[src/rtl/por_reset_sequencer.sv]
// Power-on reset sequencer: synchronises and debounces supply_ok_async,
// releases NUM_CHAN domain resets in order with a fixed gap between them,
// then raises porb. A brown-out or a software request trips every reset at once.
//
// state   | meaning
// HOLD    | supply not yet qualified; all resets asserted, on-filter counting
// RELEASE | channels being released one per STAGE_CYCLES; brown-out armed
// RUN     | all channels released, porb=1; brown-out armed
module por_reset_sequencer #(
    parameter int NUM_CHAN     = 4,
    parameter int CNT_W        = 16,
    parameter int ON_CYCLES    = 500,
    parameter int OFF_CYCLES   = 4,
    parameter int STAGE_CYCLES = 16,
    parameter int SYNC_STAGES  = 2
) (
    input  logic                clk,
    input  logic                resetn,
    input  logic                supply_ok_async,
    input  logic                sw_rst_req,
    output logic [NUM_CHAN-1:0] rst_n_out,
    output logic                porb,
    output logic                por,
    output logic                brownout_evt,
    output logic [1:0]          state_o
);

    localparam int IDX_W = $clog2(NUM_CHAN + 1);
    localparam logic [CNT_W-1:0] ON_LAST    = CNT_W'(ON_CYCLES - 1);
    localparam logic [CNT_W-1:0] OFF_LAST   = CNT_W'(OFF_CYCLES - 1);
    localparam logic [CNT_W-1:0] STAGE_LAST = CNT_W'(STAGE_CYCLES - 1);
    localparam logic [IDX_W-1:0] IDX_END    = IDX_W'(NUM_CHAN);

    typedef enum logic [1:0] {
        ST_HOLD    = 2'd0,
        ST_RELEASE = 2'd1,
        ST_RUN     = 2'd2
    } state_t;

    logic [SYNC_STAGES-1:0] sync_ff;
    logic                   sync;

    state_t                 state_q, state_nx;
    logic [CNT_W-1:0]       cnt_q, cnt_nx;
    logic [CNT_W-1:0]       off_q, off_nx;
    logic [IDX_W-1:0]       idx_q, idx_nx;
    logic [NUM_CHAN-1:0]    rst_q, rst_nx;
    logic                   porb_q, porb_nx;
    logic                   por_q;
    logic                   bo_q, bo_nx;
    logic                   bo_trip;

    assign sync = sync_ff[SYNC_STAGES-1];

    // Metastability chain on the raw supply-good level
    always_ff @(posedge clk) begin
        if (!resetn) begin
            sync_ff <= '0;
        end else begin
            sync_ff <= {sync_ff[SYNC_STAGES-2:0], supply_ok_async};
        end
    end

    // State, counters and all outputs are registered here
    always_ff @(posedge clk) begin
        if (!resetn) begin
            state_q <= ST_HOLD;
            cnt_q   <= '0;
            off_q   <= '0;
            idx_q   <= '0;
            rst_q   <= '0;
            porb_q  <= 1'b0;
            por_q   <= 1'b1;
            bo_q    <= 1'b0;
        end else begin
            state_q <= state_nx;
            cnt_q   <= cnt_nx;
            off_q   <= off_nx;
            idx_q   <= idx_nx;
            rst_q   <= rst_nx;
            porb_q  <= porb_nx;
            por_q   <= ~porb_nx;
            bo_q    <= bo_nx;
        end
    end

    // Next-state: on-filter in HOLD, staged release, trip handling
    always_comb begin
        state_nx = state_q;
        cnt_nx   = cnt_q;
        off_nx   = off_q;
        idx_nx   = idx_q;
        rst_nx   = rst_q;
        porb_nx  = porb_q;
        bo_nx    = 1'b0;
        bo_trip  = 1'b0;

        case (state_q)
            ST_HOLD: begin
                rst_nx  = '0;
                porb_nx = 1'b0;
                off_nx  = '0;
                idx_nx  = '0;
                // Any low sample or a software request restarts the whole window
                if (sw_rst_req || !sync) begin
                    cnt_nx = '0;
                end else if (cnt_q == ON_LAST) begin
                    state_nx  = ST_RELEASE;
                    rst_nx[0] = 1'b1;
                    idx_nx    = IDX_W'(1);
                    cnt_nx    = '0;
                end else begin
                    cnt_nx = cnt_q + 1'b1;
                end
            end

            ST_RELEASE, ST_RUN: begin
                off_nx  = sync ? '0 : off_q + 1'b1;
                bo_trip = !sync && (off_q == OFF_LAST);
                // Brown-out wins the event flag even when software asks too
                if (bo_trip || sw_rst_req) begin
                    state_nx = ST_HOLD;
                    cnt_nx   = '0;
                    off_nx   = '0;
                    idx_nx   = '0;
                    rst_nx   = '0;
                    porb_nx  = 1'b0;
                    bo_nx    = bo_trip;
                end else if (state_q == ST_RELEASE) begin
                    if (cnt_q == STAGE_LAST) begin
                        cnt_nx = '0;
                        if (idx_q < IDX_END) begin
                            for (int i = 0; i < NUM_CHAN; i++) begin
                                if (idx_q == IDX_W'(i)) rst_nx[i] = 1'b1;
                            end
                            idx_nx = idx_q + 1'b1;
                        end else begin
                            state_nx = ST_RUN;
                            porb_nx  = 1'b1;
                        end
                    end else begin
                        cnt_nx = cnt_q + 1'b1;
                    end
                end
            end

            default: begin
                state_nx = ST_HOLD;
                cnt_nx   = '0;
                off_nx   = '0;
                idx_nx   = '0;
                rst_nx   = '0;
                porb_nx  = 1'b0;
            end
        endcase
    end

    assign rst_n_out    = rst_q;
    assign porb         = porb_q;
    assign por          = por_q;
    assign brownout_evt = bo_q;
    assign state_o      = state_q;

endmodule

[config.mk]
export PLATFORM = ihp-sg13g2
export DESIGN_NAME = por_reset_sequencer
export DESIGN_NICKNAME = d
export VERILOG_FILES = /design/src/rtl/por_reset_sequencer.sv
export SDC_FILE = /design/constraint.sdc
export NUM_CORES = 1
export LEC_CHECK = 0
export ABC_CLOCK_PERIOD_IN_PS = 2200
export BUFFER_PORTS_ARGS = -buffer_cell sg13g2_buf_2
export CAP_MARGIN = 20
export CORE_MARGIN = 25
export CORE_UTILIZATION = 60
export DETAILED_ROUTE_END_ITERATION = 16
export PLACE_DENSITY = 0.89
export SLEW_MARGIN = 5
export SYNTH_ARGS = -nofsm -noshare
export SYNTH_HDL_FRONTEND = slang
export SYNTH_SLANG_ARGS = --single-unit
[constraint.sdc]
create_clock -name clk -period 2.2 [get_ports clk]
set_input_delay 0.33 -clock clk [delete_from_list [all_inputs] [get_ports clk]]
set_output_delay 0.33 -clock clk [all_outputs]
set_load 0.01 [all_outputs]
# [Word level (Yosys, flattened, before mapping)]
# Cells that the tools add are included.
[totals] in_bits=4 word_cells=88 output_inout_bits=9 ff_bits=46
[classes] addsub=3 bitwise=3 mux=36 n_reduce_logical=15 order_cmp=1 n_eq_ne=18
[op_table] operator="two-way mux 16 bit" n=5
[op_table] operator="adder 16 x 1 -> 16 bit, second input constant" n=2
[op_table] operator="one-hot mux 16 bit (2 select lines)" n=1
[op_table] operator="!= test 3 bit, second input constant" n=8
[op_table] operator="== test 16 x 2 -> 1 bit, second input constant" n=1
[op_table] operator="== test 16 x 4 -> 1 bit, second input constant" n=1
[op_table] operator="== test 16 x 9 -> 1 bit, second input constant" n=1
[op_table] operator="two-way mux 4 bit" n=4
[op_table] operator="AND reduction 4 bit" n=4
[op_table] operator="two-way mux 1 bit" n=13
[op_table] operator="two-way mux 2 bit" n=6
[op_table] operator="two-way mux 3 bit" n=4
[op_table] operator="one-hot mux 4 bit (2 select lines)" n=1
[op_table] operator="== test 3 x 2 -> 1 bit, second input constant" n=2
[op_table] operator="one-hot mux 3 bit (2 select lines)" n=1
[op_table] operator="AND reduction 3 bit" n=2
[op_table] operator="AND reduction 5 bit" n=1
[op_table] operator="!= test 2 bit, second input constant" n=2
[op_table] operator="one-hot mux 2 bit (2 select lines)" n=1
[op_table] operator="OR reduction 4 bit" n=1
[op_table] operator="adder 3 x 1 -> 3 bit, second input constant" n=1
[op_table] operator="== test 3 x 1 -> 1 bit, second input constant" n=1
[op_table] operator="zero test 3 bit" n=1
[op_table] operator="less-than comparator 3 bit, second input constant" n=1
[op_table] operator="other kinds (8)" n=11

# [Logic depth before layout (Yosys ltp)]
# Gate-level depths: netlist of the first run.
[logic_depth] ltp_word=7 ltp_mapped=9 mapped_depth_nobuf=5

# [Least setup slack after synthesis of the first run]
# OpenSTA, ideal clock, no wires.
[synth_path] path_type="in2reg" start="in resetn" end="reg off_q[7]" path_stages=9 path_slack_ps=966 arrival_time_ps=1114 required_ps=2080 setup_time_ps=120 path_buffers=4 cell_sequence="buf_1 -> inv_1 -> nor3_1 -> o21ai_1 -> buf_4 -> or2_1 -> buf_8 -> buf_16 -> nor2_2"
[synth_between] elab_chain_len=2
[synth_rtl] element="start, declared" line_no="18" source="input logic resetn,"
[synth_rtl] element="inverter 1 bit (no line)"
[synth_rtl] element="OR reduction 4 bit (no line)"
[synth_rtl] element="end signal, assigned" line_no="78" source="off_q <= off_nx;"
[synth_rtl] element="end, declared" line_no="45" source="logic [CNT_W-1:0] off_q, off_nx;"
# Every way passes these cells.
# A chain may end at the register's enable or synchronous reset.

# [Final worst setup path of the first run]
[layout_path] start="reg off_q[11]" end="reg cnt_q[7]"
[layout_between] elab_chain_len=5 word_cells_on_any_way=6 cone_classes="2 x eq/ne; 2 x mux; 2 x reduce/logical"
[layout_rtl] element="== test 16 x 2 -> 1 bit (*)" line_no="119" source="bo_trip = !sync && (off_q == OFF_LAST);"
[layout_rtl] element="logical AND 1 bit (*)" line_no="119"
[layout_rtl] element="logical OR 1 bit (*)" line_no="121" source="if (bo_trip || sw_rst_req) begin"
[layout_rtl] element="two-way mux 16 bit" line_no="121"
[layout_rtl] element="one-hot mux 16 bit (2 select lines)" line_no="98" source="case (state_q)"
[layout_rtl] element="end signal, assigned" line_no="77" source="cnt_q <= cnt_nx;"
[layout_rtl] element="end, declared" line_no="44" source="logic [CNT_W-1:0] cnt_q, cnt_nx;"
# Mark *: on every way between the ends. The rest lies on a longest branch, timed or not.

==> results of run 1 <==
[flip-flops by register name, summed over array words and instances, names as in the netlist]
name,flops
brownout_evt,1
cnt_q,16
idx_q,3
off_q,16
por,1
porb,1
rst_n_out,4
state_o,2
sync_ff,2
[power by group]
group / internal, mW / total, mW / switching [mW]
Combinational: 0.00367 / 0.0192 / 0.0155
Sequential: 1.13 / 1.13 / 0.000854
Clock: 0.153 / 0.326 / 0.173
Total: 1.28 / 1.47 / 0.190
[area by class of cell]
type / instances / area (um^2) / area share, %
clock buffer: 9 / 130.6 / 2.603
sequential: 46 / 2253 / 44.90
clock inverter: 2 / 10.89 / 0.2169
inverter: 16 / 87.09 / 1.735
multi-input combinational: 196 / 2050 / 40.85
timing repair buffer: 18 / 152.4 / 3.037
tie: 46 / 333.8 / 6.652
[stage by stage]
| step | power, mW | area (um^2) | cells | hold WS, ps | utilization (%) |
|---|---|---|---|---|---|
| after floorplan | 1.156 | 4855 | 312 | 249.0 | - |
| after global placement | 1.159 | 4877 | 322 | 251.0 | 67.88 |
| after detailed placement | 1.160 | 4877 | 322 | 259.6 | 67.88 |
| after CTS | 1.479 | 5019 | 333 | 253.4 | 69.85 |
| after global routing | 1.515 | 5019 | 333 | 240.1 | 69.85 |
| final | 1.473 | 5019 | 333 | 260.4 | 69.85 |
[metal layers]
metal   track usage (%)  part of all wire, %  up-vias
Metal5                0                    0        -
Metal2            13.73                   54      922
Metal4                0                  4.0        0
Metal3            7.336                   42       46
Metal1                -                    -     1054
[path summary, 6_finish.rpt]
path	cells after the start	start	end	slack, ps
min	2	supply_ok_async	sync_ff[0]	260
max reg2reg	6	off_q[11]	cnt_q[7]	690
max	6	off_q[11]	cnt_q[7]	690
min reg2reg	1	sync_ff[0]	sync_ff[1]	270
[synth_stat cells (all sizes together) (7+ instances only)]
cell / number
a21oi: 24
and2: 10
buf: 8
dfrbpq: 46
inv: 16
nand2: 20
nand3b: 7
nand4: 16
nor2: 26
nor3: 7
nor4: 8
o21ai: 23
xnor2: 10
xor2: 10
[kinds of logic after synthesis]
family,Yosys count,synth area share (%)
other,1,0.1603
XOR/XNOR,20,6.410
buffers and inverters,24,4.808
AO/OA/AOI/OAI,54,11.54
AND/OR/NAND/NOR,122,27.32
flip-flops,46,49.76
==> impl_metrics.csv, run 1 <==
group,metric,value,unit
worst_setup_path,start_kind,"flop",
clock_network,cts_hold_buffers,0,
worst_setup_path,worstPathArrival,1610,ps
clock_network,cts-root-buf,"buf_4",
synth,yosys.area.top_type,"dfrbpq_1",
grt,grt_pass1_vias,1943,
grt,grt_max_degree,9,
die,core_area,0.007185,mm^2
clock_network,path_clk_slew,50,ps
route,vias_per_cell,6.072,
synth,synth_top_cell_area_share,49.76,%
sta,worstMarginPinSlew,343.6,ps
synth,yosysWarnings,1,
synth,syn_area,0.004529,mm^2
pwr,max-vdd-ir-drop,6.700,mV
sta,period_share,68.42,%
pwr,p_per_area,293.6,mW/mm^2
route,initialDrtViolationCount,173,
sta,hold_viol,0,
worst_setup_path,cp_max_fo,8,
layout,finalNetCount,337,
clock_network,postCtsResizedCells,0,
run_status,outcome,"finished clean",
placed_design,pre_cts_ws,658.8,ps
sta,tns,0,ps
synth,synth_area_leaders,"dfrbpq_1 50%, a21oi_1 4.6%, o21ai_1 4.6%",
layout,nFillCells,340,
route,routedWlPerCell,20.47,um
sta,fmax,0.6644,GHz
layout,layout-drive-gt1-share,11.11,%
die,io_pins,13,
sta,fanout_violations,0,
worst_setup_path,worstSetupPathType,"reg -> reg",
route,wl_metal2,3.715,mm
die,start_util,63.03,%
placed_design,dp_hpwl,5.187,mm
die,die_x,136.9,um
route,ant_nets,0,
clock_network,cts_buffer_depth,2,
sta,finClkSkew,4.786,ps
sta,maxSlewViolCount,0,
layout,diodes,0,
clock_network,worstSkewPairLatency,230,ps
synth,synth_flop_cell,"dfrbpq_1",
route,dr_wl_metal4,271,um
die,num_rows,22,
worst_setup_path,critPathTopFamily,"simple AND/OR/NAND/NOR gates",
layout,area_growth,10.82,%
route,firstDrtPassIters,4,
die,die_h,136.9,um
synth,synth.distinct_cells,34,
route,metal3WireLength,2.831,mm
route,vias,2022,
placed_design,port_buffers,12,
layout,final_cell_mix,"46 x dfrbpq_1, 46 x tiehi, 23 x a21oi_1, 23 x o21ai_1, 20 x nand2_1",
grt,track_usage,5.083,%
placed_design,gp_congestion,0.4742,
pwr,p_leak,155.5,nW
die,tapCellCount,0,
grt,antenna_found_initial,0,
worst_setup_path,crit_top_cell,"a21oi_1",
worst_setup_path,worstSetupEndpointType,"flop",
run,drv_cap,0,
clock_network,cts_tree,"done",
grt,grt_pass1_wl,11.38,mm
worst_setup_path,cp.required,2300,ps
synth,ys_seq_elements,46,
sta,finalSetupViolCount,0,
route,drc_errors,0,
sta,rsz0062_at_grt,"no",
die,die-area,0.01874,mm^2
worst_setup_path,crit_chain,"nor3_1 > and3_1 > a21oi_1 > buf_1 > or3_1 > a21oi_1",
synth,postSynthAreaPerCell,16.96,um^2
min_path,hp-class,"in -> reg",
worst_setup_path,critPathBufInv,1,
sta,final.min_clock_period,1505,ps
sta,slew_headroom,86.30,%
synth,ys_seq_area_share,49.76,%
clock_network,cts_buffers,9,
worst_setup_path,cp_slowest_stage_delay,320,ps
sta,fin_ws,694.9,ps
route,finalWirelength,6.818,mm
clock_network,cts_num_sinks,46,
clock_network,htree_num_levels,3,
synth,synthCells,267,
clock_network,cts_setup_buffers,0,
grt,gr-total-overflow,0,
worst_setup_path,crit_slowest_cell,"nor3_1",
Power figures use the tool's default switching activity.
==> run 2: changes to the inputs <==
--- a/config.mk
+++ b/config.mk
@@ -5,13 +5,13 @@
 export SDC_FILE = /design/constraint.sdc
 export NUM_CORES = 1
 export LEC_CHECK = 0
-export ABC_CLOCK_PERIOD_IN_PS = 2200
+export ABC_CLOCK_PERIOD_IN_PS = 1200
 export BUFFER_PORTS_ARGS = -buffer_cell sg13g2_buf_2
 export CAP_MARGIN = 20
 export CORE_MARGIN = 25
-export CORE_UTILIZATION = 60
+export CORE_UTILIZATION = 54
 export DETAILED_ROUTE_END_ITERATION = 16
-export PLACE_DENSITY = 0.89
+export PLACE_DENSITY = 0.85
 export SLEW_MARGIN = 5
 export SYNTH_ARGS = -nofsm -noshare
 export SYNTH_HDL_FRONTEND = slang
==> constraint.sdc (replaced) <==
create_clock -name clk -period 1.2 [get_ports clk]
set_input_delay 0.18 -clock clk [delete_from_list [all_inputs] [get_ports clk]]
set_output_delay 0.18 -clock clk [all_outputs]
set_load 0.01 [all_outputs]
==> run 2 against run 1 <==
The run now ends with setup timing unresolved. Routed wire length is 22% higher. Clock skew grew 2.4 ps. Sequential share of layout area down 4.8 points.
==> impl_metrics.csv, run 2 (synthesis gave the netlist of run 1 again) <==
group,metric,value,unit
route,ant_nets,0,
sta,final.min_clock_period,1270,ps
layout,final_cell_mix,"46 x tiehi, 45 x buf_1, 42 x dfrbpq_1",
worst_setup_path,start_kind,"flop",
clock_network,cts_hold_buffers,0,
clock_network,path_clk_slew,50,ps
min_path,hp-class,"in -> reg",
route,routedWlPerCell,21.35,um
grt,antenna_found_initial,0,
clock_network,htree_num_levels,3,
layout,post-route-util,71.41,%
clock_network,cts-root-buf,"buf_4",
route,metal3WireLength,3.037,mm
sta,finalSetupViolCount,18,
layout,final_common_cell,"tiehi",
worst_setup_path,worstSetupPathType,"reg -> reg",
min_path,holdPathEnd,"sync_ff[0]",
layout,finalNetCount,395,
clock_network,cts_buffers,9,
sta,fanout_violations,0,
layout,layout-drive-gt1-share,19.18,%
grt,track_usage,5.602,%
sta,slew_headroom,90.19,%
sta,rsz0062_at_grt,"yes",
route,initialDrtViolationCount,167,
worst_setup_path,cp.required,1310,ps
worst_setup_path,worstSetupEndpointType,"flop",
route,drc_errors,0,
min_path,hp-start,"supply_ok_async",
grt,grt_pass1_vias,2196,
pwr,max-vdd-ir-drop,3.868,mV
route,firstDrtPassIters,4,
run_status,outcome,"complete, but fails checks",
die,io_pins,13,
clock_network,cts_num_sinks,46,
die,die_h,141.6,um
route,vias_per_cell,5.872,
worst_setup_path,worstReg2RegStart,"off_q[5]",
clock_network,worstSkewPairLatency,230,ps
grt,grt_pass1_wl,12.79,mm
layout,diodes,0,
sta,period_share,105.8,%
sta,fin_ws,-70.19,ps
run,drv_cap,0,
sta,worstMarginPinSlew,246.0,ps
run_status,violations,"setup timing",
grt,gr-total-overflow,0,
clock_network,cts_buffer_depth,2,
worst_setup_path,r2r_setup_slack,-70,ps
worst_setup_path,worstPathArrival,1380,ps
placed_design,dp_hpwl,5.939,mm
placed_design,gp_congestion,0.4749,
worst_setup_path,reg2reg_to,"cnt_q[15]",
die,core_area,0.007887,mm^2
die,tapCellCount,0,
pwr,p_per_area,482.8,mW/mm^2
die,die-area,0.02004,mm^2
layout,area_growth,24.36,%
sta,maxSlewViolCount,0,
pwr,p_leak,166.7,nW
worst_setup_path,reg2reg_depth,6,
sta,finClkSkew,7.210,ps
layout,nFillCells,367,
placed_design,port_buffers,12,
route,finalWirelength,8.346,mm
min_path,hold_depth,2,
clock_network,cts_tree,"done",
route,wl_metal2,4.726,mm
route,dr_wl_metal4,546,um
worst_setup_path,cp_max_fo,6,
sta,fmax,0.7873,GHz
sta,hold_viol,0,
placed_design,pre_cts_ws,-86.71,ps
route,vias,2296,
grt,grt_max_degree,9,
die,start_util,57.42,%
die,die_x,141.6,um
die,num_rows,23,
-- run 2: how the worst max path moves through the flow --
stage,start,end,depth (start not counted)
2_1_floorplan,off_q[4],off_q[9],8
3_3_place_gp,cnt_q[4],cnt_q[10],7
3_5_place_dp,off_q[4],off_q[12],7
4_1_cts,off_q[5],off_q[12],8
5_1_grt,off_q[5],cnt_q[15],6
6_report,off_q[5],cnt_q[15],6
-- run 2: power breakdown --
group,switching [mW],internal (mW),total (mW)
clock network,0.333,0.281,0.614
registers,0.00123,2.07,2.07
logic,0.0303,0.00805,0.0383
-- run 2: stage by stage --
| step | instance area [um^2] | setup TNS, ps | hold WS [ps] | total power [mW] | cells |
|---|---|---|---|---|---|
| after detailed placement | 5231 | -235.4 | 254.4 | 2.127 | 368 |
| after global placement | 5231 | 0 | 251.6 | 2.127 | 368 |
| after global routing | 5632 | -3378 | 67.71 | 2.799 | 391 |
| after floorplan | 4855 | 0 | 249.0 | 2.118 | 312 |
| final | 5632 | -638.4 | 102.4 | 2.719 | 391 |
| after CTS | 5407 | -7.775 | 89.65 | 2.722 | 381 |
-- run 2: layout make-up --
class | instances | area, um^2 | share of cell area [%]
flip-flops and latches | 46 | 2261 | 40.14
repair buffers | 76 | 678.6 | 12.05
inverters | 16 | 87.09 | 1.546
clock inverters | 2 | 10.89 | 0.1933
clock buffers | 9 | 130.6 | 2.320
multi-input cells | 196 | 2130 | 37.82
tie cells | 46 | 333.8 | 5.928
-- run 2: timing repair --
action,in CTS,in global routing
resized for setup,2,32
hold endpoints to repair,0,0
endpoints found under the setup margin,13,39
setup buffers,2,11
pin swaps,3,32
-- run 2: layer usage --
layer	track usage [%]	vias up	part of all wire [%]
Metal4	0.09337	4	6.5
Metal1	-	1180	-
Metal5	0	-	0.43
Metal3	7.637	90	36
Metal2	15.66	1022	57
-- run 2: worst max-delay path, stage by stage, from the launching register on --
cell      delay, ps
dfrbpq_2        210
nor4_2          220
and4_1          250
a21oi_2          90
o21ai_1         180
buf_2           160
a21oi_1          40
==> run 3: changes to the inputs <==
--- a/config.mk
+++ b/config.mk
@@ -12,6 +12,7 @@
 export CORE_UTILIZATION = 54
 export DETAILED_ROUTE_END_ITERATION = 16
 export PLACE_DENSITY = 0.85
+export SKIP_CTS_REPAIR_TIMING = 1
 export SLEW_MARGIN = 5
 export SYNTH_ARGS = -nofsm -noshare
 export SYNTH_HDL_FRONTEND = slang
==> run 3 against run 2 <==
The run now ends clean. Clock power fell by 1%. Sequential share of layout area rose by 0.090 points. Setup slack improved by 82 ps. Register-to-register slack improved by 80 ps. Hold slack barely moved. Total power fell by 0.27%. Global-route usage fell by 0.051 points. Design area barely moved. Via count fell by 1.5%. Clock skew fell by 2.6 ps.
==> impl_metrics.csv, run 3 (synthesis gave the netlist of run 1 again) <==
group,metric,value,unit
run_status,outcome,"finished clean",
clock_network,cts_buffer_depth,2,
layout,layout-drive-gt1-share,20.05,%
clock_network,cts_num_sinks,46,
route,drc_errors,0,
pwr,p_leak,166.0,nW
grt,grt_pass1_wl,12.71,mm
die,num_rows,23,
route,vias,2261,
clock_network,cts-root-buf,"buf_4",
grt,gr-total-overflow,0,
grt,grt_max_degree,9,
worst_setup_path,start_kind,"flop",
layout,nFillCells,368,
grt,track_usage,5.552,%
sta,rsz0062_at_grt,"yes",
die,die_h,141.6,um
pwr,seqPwrFrac,76.3,%
route,ant_nets,0,
pwr,switchingPower,356.3,uW
sta,fanout_violations,0,
layout,instances_no_fill,394,
placed_design,dp_hpwl,5.939,mm
die,tapCellCount,0,
sta,finalSetupViolCount,0,
pwr,power,2.712,mW
pwr,p_per_area,481.8,mW/mm^2
pwr,max-vdd-ir-drop,4.009,mV
sta,period_share,99.00,%
layout,finalNetCount,398,
die,die-area,0.02004,mm^2
worst_setup_path,cp.required,1300,ps
pwr,internal_power,2.355,mW
route,routedWlPerCell,20.37,um
layout,diodes,0,
grt,antenna_found_initial,0,
pwr,netSwitchingFraction,13.14,%
sta,hold_viol,0,
run,drv_cap,0,
sta,slew_headroom,90.73,%
die,core_area,0.007887,mm^2
sta,maxSlewViolCount,0,
clock_network,cts_tree,"done",
sta,worstMarginPinSlew,232.3,ps
route,vias_per_cell,5.739,
sta,finClkSkew,4.613,ps
die,io_pins,13,
clock_network,path_clk_slew,50,ps
worst_setup_path,cp_max_fo,8,
clock_network,worstSkewPairLatency,230,ps
die,start_util,57.42,%
die,die_x,141.6,um
layout,register_area,0.002264,mm^2
sta,final.min_clock_period,1188,ps
grt,grt_pass1_vias,2185,
placed_design,port_buffers,12,
layout,area_growth,24.28,%
pwr,power_frac_clock,22.3,%
worst_setup_path,worstSetupPathType,"reg -> reg",
sta,tns,0,ps
clock_network,cts_buffers,9,
min_path,hp-class,"in -> reg",
pwr,pwr-share-comb,1.4,%
layout,final_cell_mix,"46 x tiehi, 46 x buf_1, 40 x dfrbpq_1",
sta,fmax,0.8418,GHz
placed_design,gp_congestion,0.4749,
worst_setup_path,worstPathArrival,1290,ps
route,finalWirelength,8.024,mm
clock_network,htree_num_levels,3,
placed_design,placed_cells,368,
route,firstDrtPassIters,4,
layout,multiInputGateArea,0.002132,mm^2
worst_setup_path,worstSetupEndpointType,"flop",
route,initialDrtViolationCount,165,
## run 3: layer usage
layer   GRT usage (%)  wire (um)  share of wire (%)
Metal3          7.637       3048                 38
Metal5              0          0                  0
Metal4        0.09337        271                3.4
Metal2          15.43       4704                 59
## run 3: power by group through the flow
| stage | registers [mW] | logic [mW] | clock network (mW) |
|---|---|---|---|
| after floorplan | 2.09 | 0.0245 | 0 |
| after global placement | 2.09 | 0.0327 | 0 |
| after detailed placement | 2.09 | 0.0331 | 0 |
| after CTS | 2.07 | 0.0332 | 0.623 |
| after global routing | 2.06 | 0.0425 | 0.689 |
| final | 2.07 | 0.0378 | 0.606 |
## run 3: stage by stage
stage	worst slack [ps]	util [%]	instance area, um^2	hold slack, ps
2_1_floorplan	4.758	-	4855	249.0
3_3_place_gp	2.412	66.32	5231	251.6
3_5_place_dp	-86.71	66.32	5231	254.4
4_1_cts	-122.1	68.12	5372	89.65
5_1_grt	-63.83	71.36	5628	70.62
6_report	12.05	71.36	5628	102.8
## run 3: critical path: stages, from the launching register on
cell      delay (ps)
dfrbpq_1         190
nand4_1          150
buf_1            120
a21oi_1          160
a21o_2           190
nand4_1          140
a21oi_1          100
## run 3: final timing paths
path	slack, ps	endpoint	start	cells after the start
setup / recovery	10	cnt_q[13]	cnt_q[2]	6
hold / removal	100	sync_ff[0]	supply_ok_async	2
setup reg to reg	10	cnt_q[13]	cnt_q[2]	6
hold reg to reg	260	sync_ff[1]	sync_ff[0]	1
## run 3: final cells by class
type | count | share of cell area (%)
Clock inverter | 2 | 0.1934
Inverter | 16 | 1.547
Timing Repair Buffer | 79 | 11.90
Multi-Input combinational cell | 196 | 37.88
Clock buffer | 9 | 2.321
Sequential cell | 46 | 40.23
Tie cell | 46 | 5.932
